File: src/rtl/reset_req_pkg.sv
// -----------------------------------------------------------------------------
// reset_req_pkg
// Shared definitions for the partial-reset request scheduler.
//   state_e        : scheduler FSM encoding (reported on the STATE debug port)
//   CH_*           : fixed subsystem-to-channel mapping
//   DEF_*          : default parameter values
// -----------------------------------------------------------------------------
package reset_req_pkg;

  typedef enum logic [2:0] {
    ST_IDLE  = 3'd0,
    ST_PULSE = 3'd1,
    ST_WAIT  = 3'd2,
    ST_RETRY = 3'd3
  } state_e;

  localparam int CH_ADC  = 0;
  localparam int CH_TRG  = 1;
  localparam int CH_DSR  = 2;
  localparam int CH_MMCM = 3;

  localparam int DEF_NREQ      = 4;
  localparam int DEF_PULSE_LEN = 16;
  localparam int DEF_TMO       = 4000;
  localparam int DEF_MAX_RETRY = 3;

endpackage

File: src/rtl/rr_arbiter.sv
// -----------------------------------------------------------------------------
// rr_arbiter
// Combinational round-robin pick among pending channels. The search starts at
// the channel after the last granted one and wraps around.
//   pend_i     : pending request bits
//   last_i     : index of the most recently granted channel
//   win_o      : one-hot winner (zero when nothing is pending)
//   win_idx_o  : index of the winner (last_i when nothing is pending)
// -----------------------------------------------------------------------------
module rr_arbiter #(
  parameter int NREQ = 4,
  parameter int LW   = 2
) (
  input  logic [NREQ-1:0] pend_i,
  input  logic [LW-1:0]   last_i,
  output logic [NREQ-1:0] win_o,
  output logic [LW-1:0]   win_idx_o
);

  always_comb begin
    logic [LW:0] c;
    logic        found;
    win_o     = '0;
    win_idx_o = last_i;
    found     = 1'b0;
    c         = '0;
    for (int i = 1; i <= NREQ; i++) begin
      // one spare bit holds last+i before the wrap back into range
      c = {1'b0, last_i} + (LW+1)'(i);
      if (c >= (LW+1)'(NREQ)) c = c - (LW+1)'(NREQ);
      if (!found && pend_i[c[LW-1:0]]) begin
        found               = 1'b1;
        win_o[c[LW-1:0]]    = 1'b1;
        win_idx_o           = c[LW-1:0];
      end
    end
  end

endmodule

File: src/rtl/reset_req_scheduler.sv
// -----------------------------------------------------------------------------
// reset_req_scheduler
// Sequences subsystem (partial) resets after power-on. Rising edges on REQ
// queue one reset per channel; channels are served round-robin, one reset
// pulse at a time, followed by a wait for the subsystem's RDY. A timeout
// re-pulses up to MAX_RETRY times before the channel is flagged as failed.
//   CLK      : 40 MHz system clock
//   RST      : synchronous active-high reset (SYS_RST)
//   REQ      : level requests, a rising edge queues one reset
//   RDY      : per-subsystem ready / lock
//   SUB_RST  : subsystem reset lines, at most one high
//   GNT      : one-hot channel in service
//   ACK      : one-cycle pulse on successful completion
//   FAIL     : sticky, set when retries are exhausted, cleared on a later ACK
//   BUSY     : scheduler not idle
//   STATE    : FSM encoding for debug status
// -----------------------------------------------------------------------------
module reset_req_scheduler
  import reset_req_pkg::*;
#(
  parameter int NREQ      = DEF_NREQ,
  parameter int PULSE_LEN = DEF_PULSE_LEN,
  parameter int TMO       = DEF_TMO,
  parameter int MAX_RETRY = DEF_MAX_RETRY
) (
  input  logic            CLK,
  input  logic            RST,
  input  logic [NREQ-1:0] REQ,
  input  logic [NREQ-1:0] RDY,
  output logic [NREQ-1:0] SUB_RST,
  output logic [NREQ-1:0] GNT,
  output logic [NREQ-1:0] ACK,
  output logic [NREQ-1:0] FAIL,
  output logic            BUSY,
  output logic [2:0]      STATE
);

  localparam int LW = (NREQ > 1) ? $clog2(NREQ) : 1;
  localparam int PW = $clog2(PULSE_LEN + 1);
  localparam int TW = $clog2(TMO + 1);
  localparam int RW = (MAX_RETRY > 0) ? $clog2(MAX_RETRY + 1) : 1;

  state_e          state_q, state_d;
  logic [NREQ-1:0] req_q, pend_q, pend_d;
  logic [NREQ-1:0] gnt_q, gnt_d;
  logic [NREQ-1:0] ack_q, ack_d;
  logic [NREQ-1:0] fail_q, fail_d;
  logic [LW-1:0]   last_q, last_d;
  logic [PW-1:0]   cnt_q, cnt_d;
  logic [TW-1:0]   tmr_q, tmr_d;
  logic [RW-1:0]   retry_q, retry_d;
  logic [NREQ-1:0] clr;
  logic [NREQ-1:0] win;
  logic [LW-1:0]   win_idx;

  rr_arbiter #(
    .NREQ (NREQ),
    .LW   (LW)
  ) u_arb (
    .pend_i    (pend_q),
    .last_i    (last_q),
    .win_o     (win),
    .win_idx_o (win_idx)
  );

  // State register
  always_ff @(posedge CLK) begin
    if (RST) begin
      state_q <= ST_IDLE;
      req_q   <= '0;
      pend_q  <= '0;
      gnt_q   <= '0;
      ack_q   <= '0;
      fail_q  <= '0;
      last_q  <= LW'(NREQ - 1);
      cnt_q   <= '0;
      tmr_q   <= '0;
      retry_q <= '0;
    end else begin
      state_q <= state_d;
      req_q   <= REQ;
      pend_q  <= pend_d;
      gnt_q   <= gnt_d;
      ack_q   <= ack_d;
      fail_q  <= fail_d;
      last_q  <= last_d;
      cnt_q   <= cnt_d;
      tmr_q   <= tmr_d;
      retry_q <= retry_d;
    end
  end

  // Next-state logic
  always_comb begin
    state_d = state_q;
    gnt_d   = gnt_q;
    ack_d   = '0;
    fail_d  = fail_q;
    last_d  = last_q;
    cnt_d   = cnt_q;
    tmr_d   = tmr_q;
    retry_d = retry_q;
    clr     = '0;
    unique case (state_q)
      ST_IDLE: begin
        if (|pend_q) begin
          state_d = ST_PULSE;
          gnt_d   = win;
          last_d  = win_idx;
          clr     = win;
          retry_d = '0;
          cnt_d   = PW'(PULSE_LEN);
        end
      end
      ST_PULSE: begin
        if (cnt_q == PW'(1)) begin
          state_d = ST_WAIT;
          tmr_d   = '0;
        end else begin
          cnt_d = cnt_q - PW'(1);
        end
      end
      ST_WAIT: begin
        // ready wins over a timeout landing in the same cycle
        if (|(RDY & gnt_q)) begin
          state_d = ST_IDLE;
          ack_d   = gnt_q;
          fail_d  = fail_q & ~gnt_q;
          gnt_d   = '0;
        end else if (tmr_q == TW'(TMO - 1)) begin
          state_d = ST_RETRY;
        end else begin
          tmr_d = tmr_q + TW'(1);
        end
      end
      ST_RETRY: begin
        if (retry_q < RW'(MAX_RETRY)) begin
          state_d = ST_PULSE;
          retry_d = retry_q + RW'(1);
          cnt_d   = PW'(PULSE_LEN);
        end else begin
          state_d = ST_IDLE;
          fail_d  = fail_q | gnt_q;
          gnt_d   = '0;
        end
      end
      default: state_d = ST_IDLE;
    endcase
    // an edge on the channel in service re-queues it for a later sequence
    pend_d = (pend_q | (REQ & ~req_q)) & ~clr;
  end

  // Outputs
  always_comb begin
    SUB_RST = (state_q == ST_PULSE) ? gnt_q : '0;
    GNT     = gnt_q;
    ACK     = ack_q;
    FAIL    = fail_q;
    BUSY    = (state_q != ST_IDLE);
    STATE   = state_q;
  end

endmodule
File: config.mk
export PLATFORM = asap7
export DESIGN_NAME = reset_req_scheduler
export DESIGN_NICKNAME = d
export VERILOG_FILES = /design/src/rtl/reset_req_pkg.sv /design/src/rtl/rr_arbiter.sv /design/src/rtl/reset_req_scheduler.sv
export SDC_FILE = /design/constraint.sdc
export NUM_CORES = 1
export LEC_CHECK = 0
export BUFFER_PORTS_ARGS = -buffer_cell BUFx3_ASAP7_75t_R
export CAP_MARGIN = 30
export CORE_ASPECT_RATIO = 0.75
export CORE_MARGIN = 3
export CORE_UTILIZATION = 30
export CORNER = BC
export CTS_CLUSTER_DIAMETER = 15
export DETAILED_ROUTE_END_ITERATION = 6
export PLACE_DENSITY = 0.55
export SLEW_MARGIN = 20
export SYNTH_ARGS = -nofsm -noshare
export SYNTH_HDL_FRONTEND = slang
export SYNTH_SLANG_ARGS = --single-unit
File: constraint.sdc
# times in ps, capacitances in fF
create_clock -name CLK -period 570 [get_ports CLK]
set_input_delay 28.5 -clock CLK [delete_from_list [all_inputs] [get_ports CLK]]
set_output_delay 28.5 -clock CLK [all_outputs]
set_load 2 [all_outputs]
Word level (Yosys, flattened, before mapping)
Index checks and enable logic that the tools add are counted. Widths: inputs -> output; s select.

Register bits: 44. Logic and storage cells: 148.

$add $sub $neg: 11. $lt $le $gt $ge: 13. Equality and inequality tests: 14. Multiplexer cells: 58. Bitwise gates (word level): 14. Reductions and logical operators: 28.

Operators with widths (number): $mux 4 (12); $mux 12 (3); $pmux 12 s2 (1); $mux 2 (10); $or 4x4->4 (5); $and 4x4->4 (4); $ne 2x2->1 const B (8); $mux 5 (3); $pmux 5 s3 (1); $add 12x1->12 const B (1); $eq 12x12->1 const B (1); $ge 3x3->1 const B (4); $lt 2x3->1 const B (4); $mux 1 (12); $mux 3 (4); $not 4->4 (3); $pmux 3 s4 (1); $pmux 4 s3 (1); $reduce_and 3->1 (4); $reduce_and 4->1 (3); $reduce_bool 3->1 (3); $bmux 1 s2 (4); $demux 1 s2 (4); $ge 2x1->1 const B (4); 21 further kinds (38).

Logic depth before layout (Yosys ltp)
Gate-level depths: netlist of the first run.

Depth in word-level cells: 19. Depth in mapped cells: 7. Depth with buffers taken out: 5.

By module
Synthesis of the first run repeated with hierarchy kept, for this count alone.

Cells, all modules: 301. Area, all modules: 36.537 um2.

Modules (own cells, without submodules): reset_req_scheduler (times used 1, cells an instance 271, area an instance 33.461 um2, seq. area each 12.539 um2); rr_arbiter (times used 1, cells an instance 30, area an instance 3.076 um2, seq. area each 0.000 um2).

Worst setup path before layout of the first run
Ideal clock, no wire load.

Path type: register to register. From: reg tmr_q[1]. To: reg tmr_q[11]. Library setup time: 14.8 ps. Data arrival time: 201.8 ps. Path slack: 353.4 ps. Stages on the path, launching flop included: 7. Buffers on the path: 1. Clock period less this slack: 216.6 ps. Cells stage by stage: DFFHQNx1 OR5x1 BUFx3 OR4x1 OR4x1 OR5x1 OAI21x1.

Word-level cells in the longest chain between the ends: 4. Elaborated cells on any way between the ends: 7.

RTL lines: start, declared (line reset_req_scheduler.sv:50) `logic [TW-1:0] tmr_q, tmr_d;`; start signal, assigned (line reset_req_scheduler.sv:88) `tmr_q <= tmr_d;`; $add 12x1->12 (line reset_req_scheduler.sv:133) `tmr_d = tmr_q + TW'(1);`; $mux 12 (line reset_req_scheduler.sv:130) `end else if (tmr_q == TW'(TMO - 1)) begin`; $mux 12 (line reset_req_scheduler.sv:125) `if (|(RDY & gnt_q)) begin`; $pmux 12 s2 (line reset_req_scheduler.sv:104) `unique case (state_q)`.

Parallel ways exist; a longest one is shown, timed or not. The select of a mux whose other input is x is not followed. A chain may end at the register's enable or synchronous reset.

Worst setup path in the final report of the first run
From: reg state_q[0] (netlist: STATE[0]). To: reg tmr_q[7].

Word-level cells in the longest chain between the ends: 3. Elaborated cells on any way between the ends: 8.

RTL lines: start, declared (line reset_req_scheduler.sv:43) `state_e state_q, state_d;`; start signal, assigned (line reset_req_scheduler.sv:80) `state_q <= state_d;`; $eq 3x2->1 / $eq 3x1->1 (equally long branches) (line reset_req_scheduler.sv:104); $ne 2x2->1 (no line) / $reduce_bool 2->1 (equally long branches); $reduce_and 4->1 (no line).

Parallel ways exist; a longest one is shown, timed or not.

==> flow_summary.yaml, run 1 <==
sta:
  period_minus_slack_ps: 271.7
  clock_skew_ps: 2.177
  slew_violations: 0
  finalHoldViolCount: 0
  fmax_mhz: 3681
  worst_slew_pin_slew_ps: 108.7
  slew_headroom_pct: 66.02
  setup_ws_ps: 298.3
  rsz0062_at_grt: "false"
  setup_tns_ps: 0
  setup_viol: 0
  finalCritPeriodShare_pct: 47.66
clock_network:
  clockBufferDepth: 2
  post-cts-setup-buffers: 0
  hold_buffers: 4
  cts_tree: "built"
  numCtsBuffers: 5
  numClockSinks: 43
  root_buffer: "BUFx4"
  clk_pin_slew_ps: 19
  cts_max_level: 2
  clock_latency_ps: 43
  cts_resized: 0
final_layout:
  antenna_cells: 0
  drive_gt1_share_pct: 28.88
  postLayoutCoreUtil_pct: 34.39
  area_growth_pct: 9.635
  num-nets-final: 338
synth:
  ys_types: 35
  ys_async_sr_fraction_pct: 0
  yosysWarnings: 1
  synth_top_area_share_pct: 32.37
  synth_common_cells: "DFFHQNx1 (43), INVx1 (37), AO21x1 (20), BUFx2 (20), OR3x1 (18)"
  synthCells: 312
  yosys.area.top_type: "DFFHQNx1"
  ys_seq_area_share_pct: 32.37
  synth.net_count: 322
  yosysMostFrequentCell: "DFFHQNx1"
  ys_ff_latch: 43
  synth_flop_cell: "DFFHQNx1"
  synth_area_leaders: "DFFHQNx1 (32%), AO21x1 (4.5%), INVx1 (4.2%), OR3x1 (4.1%), AOI21x1 (3.9%)"
  synth_area_um2: 38.74
  avgSynthCellArea_um2: 0.1242
grt:
  grt_pass1_vias: 2525
  grt_overflow_total: 0
  grt_max_degree: 28
  grtUsageTotal_pct: 3.304
  grt_pass1_wl_mm: 1.313
floorplan:
  die_x_um: 19.12
  rows: 35
  die_area_um2: 302.9
  io_pins: 30
  die_h_um: 15.84
  core_um2: 123.5
  initial_core_util_pct: 31.37
outcome:
  status: "complete, no violations"
place:
  dp_slack_ps: 296.0
  dpl.hpwl_um: 616.8
  io_buffer_count: 28
  gp_congestion: 0.5277
drt:
  drc: 0
  firstDrtPassIters: 3
  totalWireLength_um: 828
  viasPerCell: 7.125
  ant_nets: 0
  vias: 2843
  drt_iter0_markers: 77
  routedWlPerCell_um: 2.075
critical_path:
  worstPathRequired_ps: 604
  cp.arrival_ps: 306
  crit_type: "flip-flop to flip-flop"
  crit_path_end_kind: "flip-flop"
  crit_path_start: "STATE[0]"
  crit_path_start_kind: "flip-flop"
  r2r_setup_slack_ps: 298
  path_max_fanout: 18
  r2r-start: "STATE[0]"
worst_hold_path:
  hold_class: "input port to flip-flop"
  min-delay-start: "REQ[3]"
power:
  leakage_nw: 24.87
  ir_drop_mv: 2.011
  power_density_nw_per_um2: 10720
job:
  cap_violations: 0
-- logic make-up (layout without fill, tap and decap cells) --
| family | after synthesis | after routing | share of synthesized area (%) |
|---|---|---|---|
| AOI/OAI and AO/OA | 92 | 92 | 30.67 |
| xor gates and xnor gates | 1 | 1 | 0.4140 |
| buffers and inverters | 64 | 81 | 9.371 |
| DFF | 43 | 43 | 32.37 |
| other | 1 | 1 | 0.1129 |
| and+or+nand+nor | 111 | 111 | 27.06 |
-- power by group --
| group | switching, mW | internal, mW | total [mW] |
|---|---|---|---|
| registers | 0.0400 | 0.144 | 0.184 |
| clock network | 0.0396 | 0.0252 | 0.0649 |
| logic | 0.109 | 0.0978 | 0.206 |
| total | 0.188 | 0.267 | 0.455 |
-- cell usage in the layout (no fill, tap or decap), types with 2 or more instances in the layout --
cell type and count:
OR5x1 9, BUFx4 5, AND2x2 14, OA211x2 8, AO32x1 2, AOI211x1 3
INVx1 37, OAI22x1 2, INVx3 2, INVx2 4, NAND2x1 10, AO21x1 20
AO211x2 2, OAI21x1 11, OR4x1 12, OA21x2 9, AND5x1 3, AOI22x1 4
NOR2x1 12, AO221x1 3, AO31x2 6, AND4x1 9, AO22x1 4, OR3x1 18
OR2x2 5, AOI21x1 13, AND3x1 17, BUFx2 5, DFFHQNx1 43, BUFx3 28
OA31x2 4
-- through the flow --
stage	hold WS [ps]	power (mW)	cell area, µm²	cells
after floorplan	30.65	0.3743	38.74	312
after global placement	42.53	0.3932	41.45	387
after detailed placement	42.88	0.3951	41.45	387
after CTS	6.084	0.4576	42.47	399
after global routing	5.208	0.4746	42.47	399
final	6.742	0.4554	42.47	399
-- metal layers --
| layer | vias up | part of all wire [%] | wire length [µm] | global-route usage (%) |
|---|---|---|---|---|
| M3 | 141 | 37 | 304 | 4.737 |
| M5 | 0 | 2.5 | 21 | 1.018 |
| M7 | - | 0 | 0 | 0 |
| M4 | 12 | 7.5 | 62 | 0.9381 |
| M1 | 1152 | - | - | - |
| M2 | 1538 | 53 | 440 | 9.491 |
| M6 | 0 | 0 | 0 | 0 |
-- flip-flops by register name, indices dropped and copies added, names as in the netlist --
| name | flops |
|---|---|
| pend_q | 4 |
| req_q | 4 |
| ACK | 4 |
| retry_q | 2 |
| last_q | 2 |
| STATE | 2 |
| FAIL | 4 |
| tmr_q | 12 |
| cnt_q | 5 |
| GNT | 4 |
-- critical path, stage by stage (launching register included) --
cell and delay [ps]:
DFFHQNx1 71, INVx1 54, OR4x1 77, OR5x1 45, OAI21x1 7
-- worst paths after layout --
kind,end,depth (start not counted)
worst min-delay path,req_q[3],3
worst min register to register,ACK[2],1
worst max register to register,tmr_q[7],4
worst max-delay path,tmr_q[7],4
-- layout make-up --
cell class              instances  area (µm²)
well taps                      70       2.041
tie cells                       1     0.04374
clock inverters                 2      0.1458
repair buffers                 32       2.741
fillers                       583       81.02
multi-input cells             204       22.53
inverters                      41       1.852
flip-flops and latches         43       12.54
clock buffers                   6      0.5832
(Power assumes the default switching activity.)
==> inputs of run 2 (changes only) <==
clock period = 260 ps   (was 570 ps; I/O delays follow)
==> run 2 against run 1 <==
Worst setup slack worse by 250 ps. Critical endpoint is now tmr_q[11]. Highest routed layer unchanged. Cell area rose by 3.9%. Die area unchanged. Largest power group unchanged. Largest cell class unchanged. Total power is 140% higher.
==> flow_summary.yaml, run 2 (synthesis results as in run 1) <==
sta:
  timing.hold.ws_ps: 3.692
  period_minus_slack_ps: 211.2
  worst_slew_pin_slew_ps: 80.94
  setup_ws_ps: 48.84
  slew_violations: 0
  rsz0062_at_grt: "false"
  setup_viol: 0
  clock_skew_ps: 2.537
  finalCritPeriodShare_pct: 81.21
  finalHoldViolCount: 0
  slew_headroom_pct: 74.71
  fmax_mhz: 4736
  setup_tns_ps: 0
final_layout:
  regMostFlops: "tmr_q"
  stdcell_count: 413
  num-nets-final: 352
  antenna_cells: 0
  postLayoutCoreUtil_pct: 35.75
  fillers: 572
  drive_gt1_share_pct: 31.78
  area_growth_pct: 13.96
  final_common_cell: "DFFHQNx1"
  top_regs: "tmr_q x12, cnt_q x5"
  largest_reg_flops: 12
  most-common-layout-cells: "DFFHQNx1 (43), INVx1 (37), BUFx3 (37)"
grt:
  grt_pass1_vias: 2647
  grt_pass1_wl_mm: 1.344
  grt_overflow_total: 0
  grt_max_degree: 28
  grtUsageTotal_pct: 3.367
power:
  pwr-share-comb_pct: 45.6
  switching_share_pct: 38.34
  intPower_mw: 0.6717
  p_clk_share_pct: 19.7
  ir_drop_mv: 6.137
  seq_power_share_pct: 34.7
  leakage_nw: 26.72
  power_density_nw_per_um2: 24680
  p_sw_mw: 0.4177
critical_path:
  cp.arrival_ps: 245
  crit_type: "flip-flop to flip-flop"
  r2r-start: "tmr_q[1]"
  r2r_cells: 5
  crit_path_end_kind: "flip-flop"
  r2r_setup_slack_ps: 49
  crit_path_start_kind: "flip-flop"
  reg2reg_to: "tmr_q[11]"
  path_max_fanout: 6
  worstPathRequired_ps: 294
floorplan:
  die_h_um: 15.84
  rows: 35
  die_area_um2: 302.9
  initial_core_util_pct: 31.37
  io_pins: 30
  die_x_um: 19.12
  core_um2: 123.5
worst_hold_path:
  min-delay-start: "REQ[3]"
  hold_depth: 4
  holdPathEnd: "req_q[3]"
  hold_class: "input port to flip-flop"
clock_network:
  post-cts-setup-buffers: 0
  root_buffer: "BUFx4"
  clockBufferDepth: 2
  cts_tree: "built"
  numCtsBuffers: 5
  clock_latency_ps: 43
  numClockSinks: 43
  clk_pin_slew_ps: 19
  cts_max_level: 2
place:
  io_buffer_count: 28
  placed_cells: 396
  gp_congestion: 0.5296
  dp_slack_ps: 49.25
  dpl.hpwl_um: 633.4
outcome:
  status: "complete, no violations"
job:
  cap_violations: 0
drt:
  drc: 0
  routedWlPerCell_um: 2.041
  viasPerCell: 7.099
  firstDrtPassIters: 4
  vias: 2932
  drt_iter0_markers: 72
  ant_nets: 0
  totalWireLength_um: 843
## run 2: cell count changes in the layout (fill, tap and decap cells not counted)
cell    before  now
INVx3        2    0
BUFx24       0    1
BUFx3       28   37
BUFx2        5   10
BUFx12       0    1
## run 2: what timing repair did
| action | in CTS | in global routing |
|---|---|---|
| hold buffers | 9 | 0 |
| endpoints found under the hold margin | 14 | 0 |
| endpoints found under the setup margin | 0 | 0 |
| resized for setup | 0 | 0 |
## run 2: final cells by class
| class | count | area [µm²] | area share [%] |
|---|---|---|---|
| clock buffers | 8 | 1.254 | 2.840 |
| inverters | 41 | 1.852 | 4.194 |
| multi-input cells | 204 | 22.53 | 51.02 |
| flip-flops and latches | 43 | 12.54 | 28.40 |
| well taps | 70 | 2.041 | 4.624 |
| tie cells | 1 | 0.04374 | 0.09908 |
| repair buffers | 46 | 3.893 | 8.818 |
## run 2: how the worst max path moves through the flow
stage / cells after the start / to / from
2_1_floorplan: 6 / tmr_q[11] / tmr_q[1]
3_3_place_gp: 5 / tmr_q[11] / tmr_q[1]
3_5_place_dp: 5 / tmr_q[11] / tmr_q[1]
4_1_cts: 5 / tmr_q[11] / tmr_q[1]
5_1_grt: 5 / tmr_q[11] / tmr_q[1]
6_report: 5 / tmr_q[11] / tmr_q[1]
## run 2: layer usage
metal / GRT usage [%] / wire [µm] / vias to the layer above
M1: - / - / 1180
M2: 9.388 / 446 / 1599
M4: 0.9895 / 59 / 14
M6: 0 / 0 / 0
M5: 0.8171 / 17 / 0
M3: 5.215 / 319 / 139
M7: 0 / 0 / -
## run 2: stage by stage
step,instance area [µm²],total power [mW]
2_1_floorplan,38.74,0.8205
3_3_place_gp,42.24,0.8784
3_5_place_dp,42.24,0.8819
4_1_cts,44.15,1.095
5_1_grt,44.15,1.129
6_report,44.15,1.089
## run 2: power groups by stage
stage / clock network, mW / logic, mW / registers [mW]
floorplan: 0 / 0.463 / 0.358
detailed placement: 0 / 0.493 / 0.388
global placement: 0 / 0.490 / 0.388
finish: 0.214 / 0.497 / 0.378
CTS: 0.218 / 0.498 / 0.378
global route: 0.225 / 0.521 / 0.382
## run 2: critical path: stages, from the launching register on
cell and delay [ps]:
DFFHQNx1 51, OR5x1 39, OR4x1 35, OR4x1 33, OR5x1 37, OAI21x1 7
==> inputs of run 3 (changes only) <==
PLACE_DENSITY = 0.57   (was 0.55)
clock period = 190 ps   (was 260 ps; I/O delays follow)
==> run 3 against run 2 <==
Clock skew grew 1.0 ps. Highest routed layer unchanged. The flow now finishes with violations (negative setup slack). Final cell count grew 9.4%. Critical path depth is the same.
==> flow_summary.yaml, run 3 (synthesis results as in run 1) <==
floorplan:
  core_um2: 123.5
  io_pins: 30
  die_area_um2: 302.9
  rows: 35
  die_h_um: 15.84
  initial_core_util_pct: 31.37
  die_x_um: 19.12
sta:
  clock_skew_ps: 3.577
  finalCritPeriodShare_pct: 100.2
  slew_violations: 0
  setup_viol: 1
  fmax_mhz: 5253
  setup_ws_ps: -0.3535
  finalHoldViolCount: 0
  timing.hold.ws_ps: 1.081
  period_minus_slack_ps: 190.4
  worst_slew_pin_slew_ps: 69.43
  slew_headroom_pct: 78.30
  rsz0062_at_grt: "true"
  setup_tns_ps: -0.3535
grt:
  grt_pass1_wl_mm: 1.362
  m4_usage_pct: 0.9124
  grtUsageTotal_pct: 3.389
  grt_overflow_total: 0
  grt_max_degree: 19
  grt_pass1_vias: 2721
  grtUsagem2_pct: 9.632
  grt_use_m3_pct: 5.096
  busiest_layer: "M2"
drt:
  drc: 0
  viasPerCell: 6.639
  routedWlPerCell_um: 1.883
  drt_iter0_markers: 82
  totalWireLength_um: 851
  firstDrtPassIters: 3
  ant_nets: 0
  vias: 3001
power:
  pwr-share-comb_pct: 53.4
  leakage_nw: 30.78
  p_clk_share_pct: 13.9
  switching_share_pct: 39.52
  p_sw_mw: 0.5895
  total_power_mw: 1.492
  ir_drop_mv: 6.270
  intPower_mw: 0.9021
  seq_power_share_pct: 32.8
  power_density_nw_per_um2: 31560
clock_network:
  cts_max_level: 2
  cts_resized: 0
  clockBufferDepth: 2
  clk_pin_slew_ps: 21
  cts_tree: "built"
  clock_latency_ps: 44
  numCtsBuffers: 5
  root_buffer: "BUFx4"
  numClockSinks: 43
place:
  dpl.hpwl_um: 674.3
  io_buffer_count: 28
  gp_congestion: 0.5447
  dp_slack_ps: 1.169
critical_path:
  r2r_cells: 5
  crit_type: "flip-flop to flip-flop"
  cp.arrival_ps: 225
  crit_path_end_kind: "flip-flop"
  path_max_fanout: 4
  r2r-start: "tmr_q[4]"
  reg2reg_to: "tmr_q[11]"
  worstPathRequired_ps: 224
  crit_path_start_kind: "flip-flop"
  r2r_setup_slack_ps: -0.4
final_layout:
  num-nets-final: 391
  multiInputGateArea_um2: 22.56
  regMostFlops: "tmr_q"
  most-common-layout-cells: "BUFx3 (69), DFFHQNx1 (43), INVx1 (37)"
  final_common_cell: "BUFx3"
  area_growth_pct: 21.98
  drive_gt1_share_pct: 39.27
  seqCellArea_um2: 12.54
  largest_reg_flops: 12
  top_regs: "tmr_q x12, cnt_q x5"
  fillers: 593
  antenna_cells: 0
job:
  cap_violations: 0
worst_hold_path:
  holdPathEnd: "req_q[2]"
  hold_class: "input port to flip-flop"
  min-delay-start: "REQ[2]"
  hold_depth: 4
outcome:
  status: "finished, violations left"
  failed_checks: "negative setup slack"
==> run 3: cell types whose count changed in the layout (fill, tap and decap cells not counted), sizes merged <==
cell  before  now
BUF       54   92
INV       41   42
==> run 3: what timing repair did <==
item | in CTS | in global routing
setup buffers | 0 | 1
hold endpoints to repair | 16 | 3
setup endpoints to repair | 0 | 3
hold buffers | 11 | 2
==> run 3: metal layers <==
metal	wire length (µm)	part of all wire, %	vias to the layer above
M5	19	2.2	0
M2	459	54	1618
M6	0	0	0
M1	-	-	1258
M7	0	0	-
M3	325	38	110
M4	46	5.4	15
==> run 3: critical path, cell delays in order (launching register included) <==
cell      delay (ps)
DFFHQNx1          40
OR5x1             40
OR4x1             34
OR4x1             29
OR5x1             30
OAI21x1            7
==> run 3: area by class of cell <==
type / instances / share of cell area, %
clock buffers: 7 / 1.481
well taps: 70 / 4.320
repair buffers: 85 / 15.71
multi-input cells: 204 / 47.73
clock inverters: 1 / 0.2160
inverters: 41 / 3.919
flip-flops and latches: 43 / 26.54
tie cells: 1 / 0.09256
==> run 3: power by group through the flow <==
stage / Sequential [mW] / Combinational, mW / Clock, mW
2_1_floorplan: 0.490 / 0.638 / 0
3_3_place_gp: 0.502 / 0.788 / 0
3_5_place_dp: 0.502 / 0.791 / 0
4_1_cts: 0.489 / 0.798 / 0.210
5_1_grt: 0.493 / 0.835 / 0.221
6_report: 0.489 / 0.796 / 0.207
==> run 3: worst max path at each step <==
stage / startpoint / endpoint / slack [ps]
2_1_floorplan: tmr_q[0] / tmr_q[11] / -17
4_1_cts: tmr_q[4] / tmr_q[11] / 2
5_1_grt: tmr_q[4] / tmr_q[11] / -3
3_3_place_gp: tmr_q[4] / tmr_q[11] / 4
6_report: tmr_q[4] / tmr_q[11] / -0.4
3_5_place_dp: tmr_q[0] / tmr_q[2] / 1
==> run 3: through the flow <==
| stage | std cells | cell area, µm² | utilization (%) |
|---|---|---|---|
| 5_1_grt | 452 | 47.25 | 38.26 |
| 6_report | 452 | 47.25 | 38.26 |
| 2_1_floorplan | 312 | 38.84 | - |
| 3_3_place_gp | 430 | 45.42 | 36.78 |
| 3_5_place_dp | 430 | 45.42 | 36.78 |
| 4_1_cts | 449 | 47.02 | 38.08 |
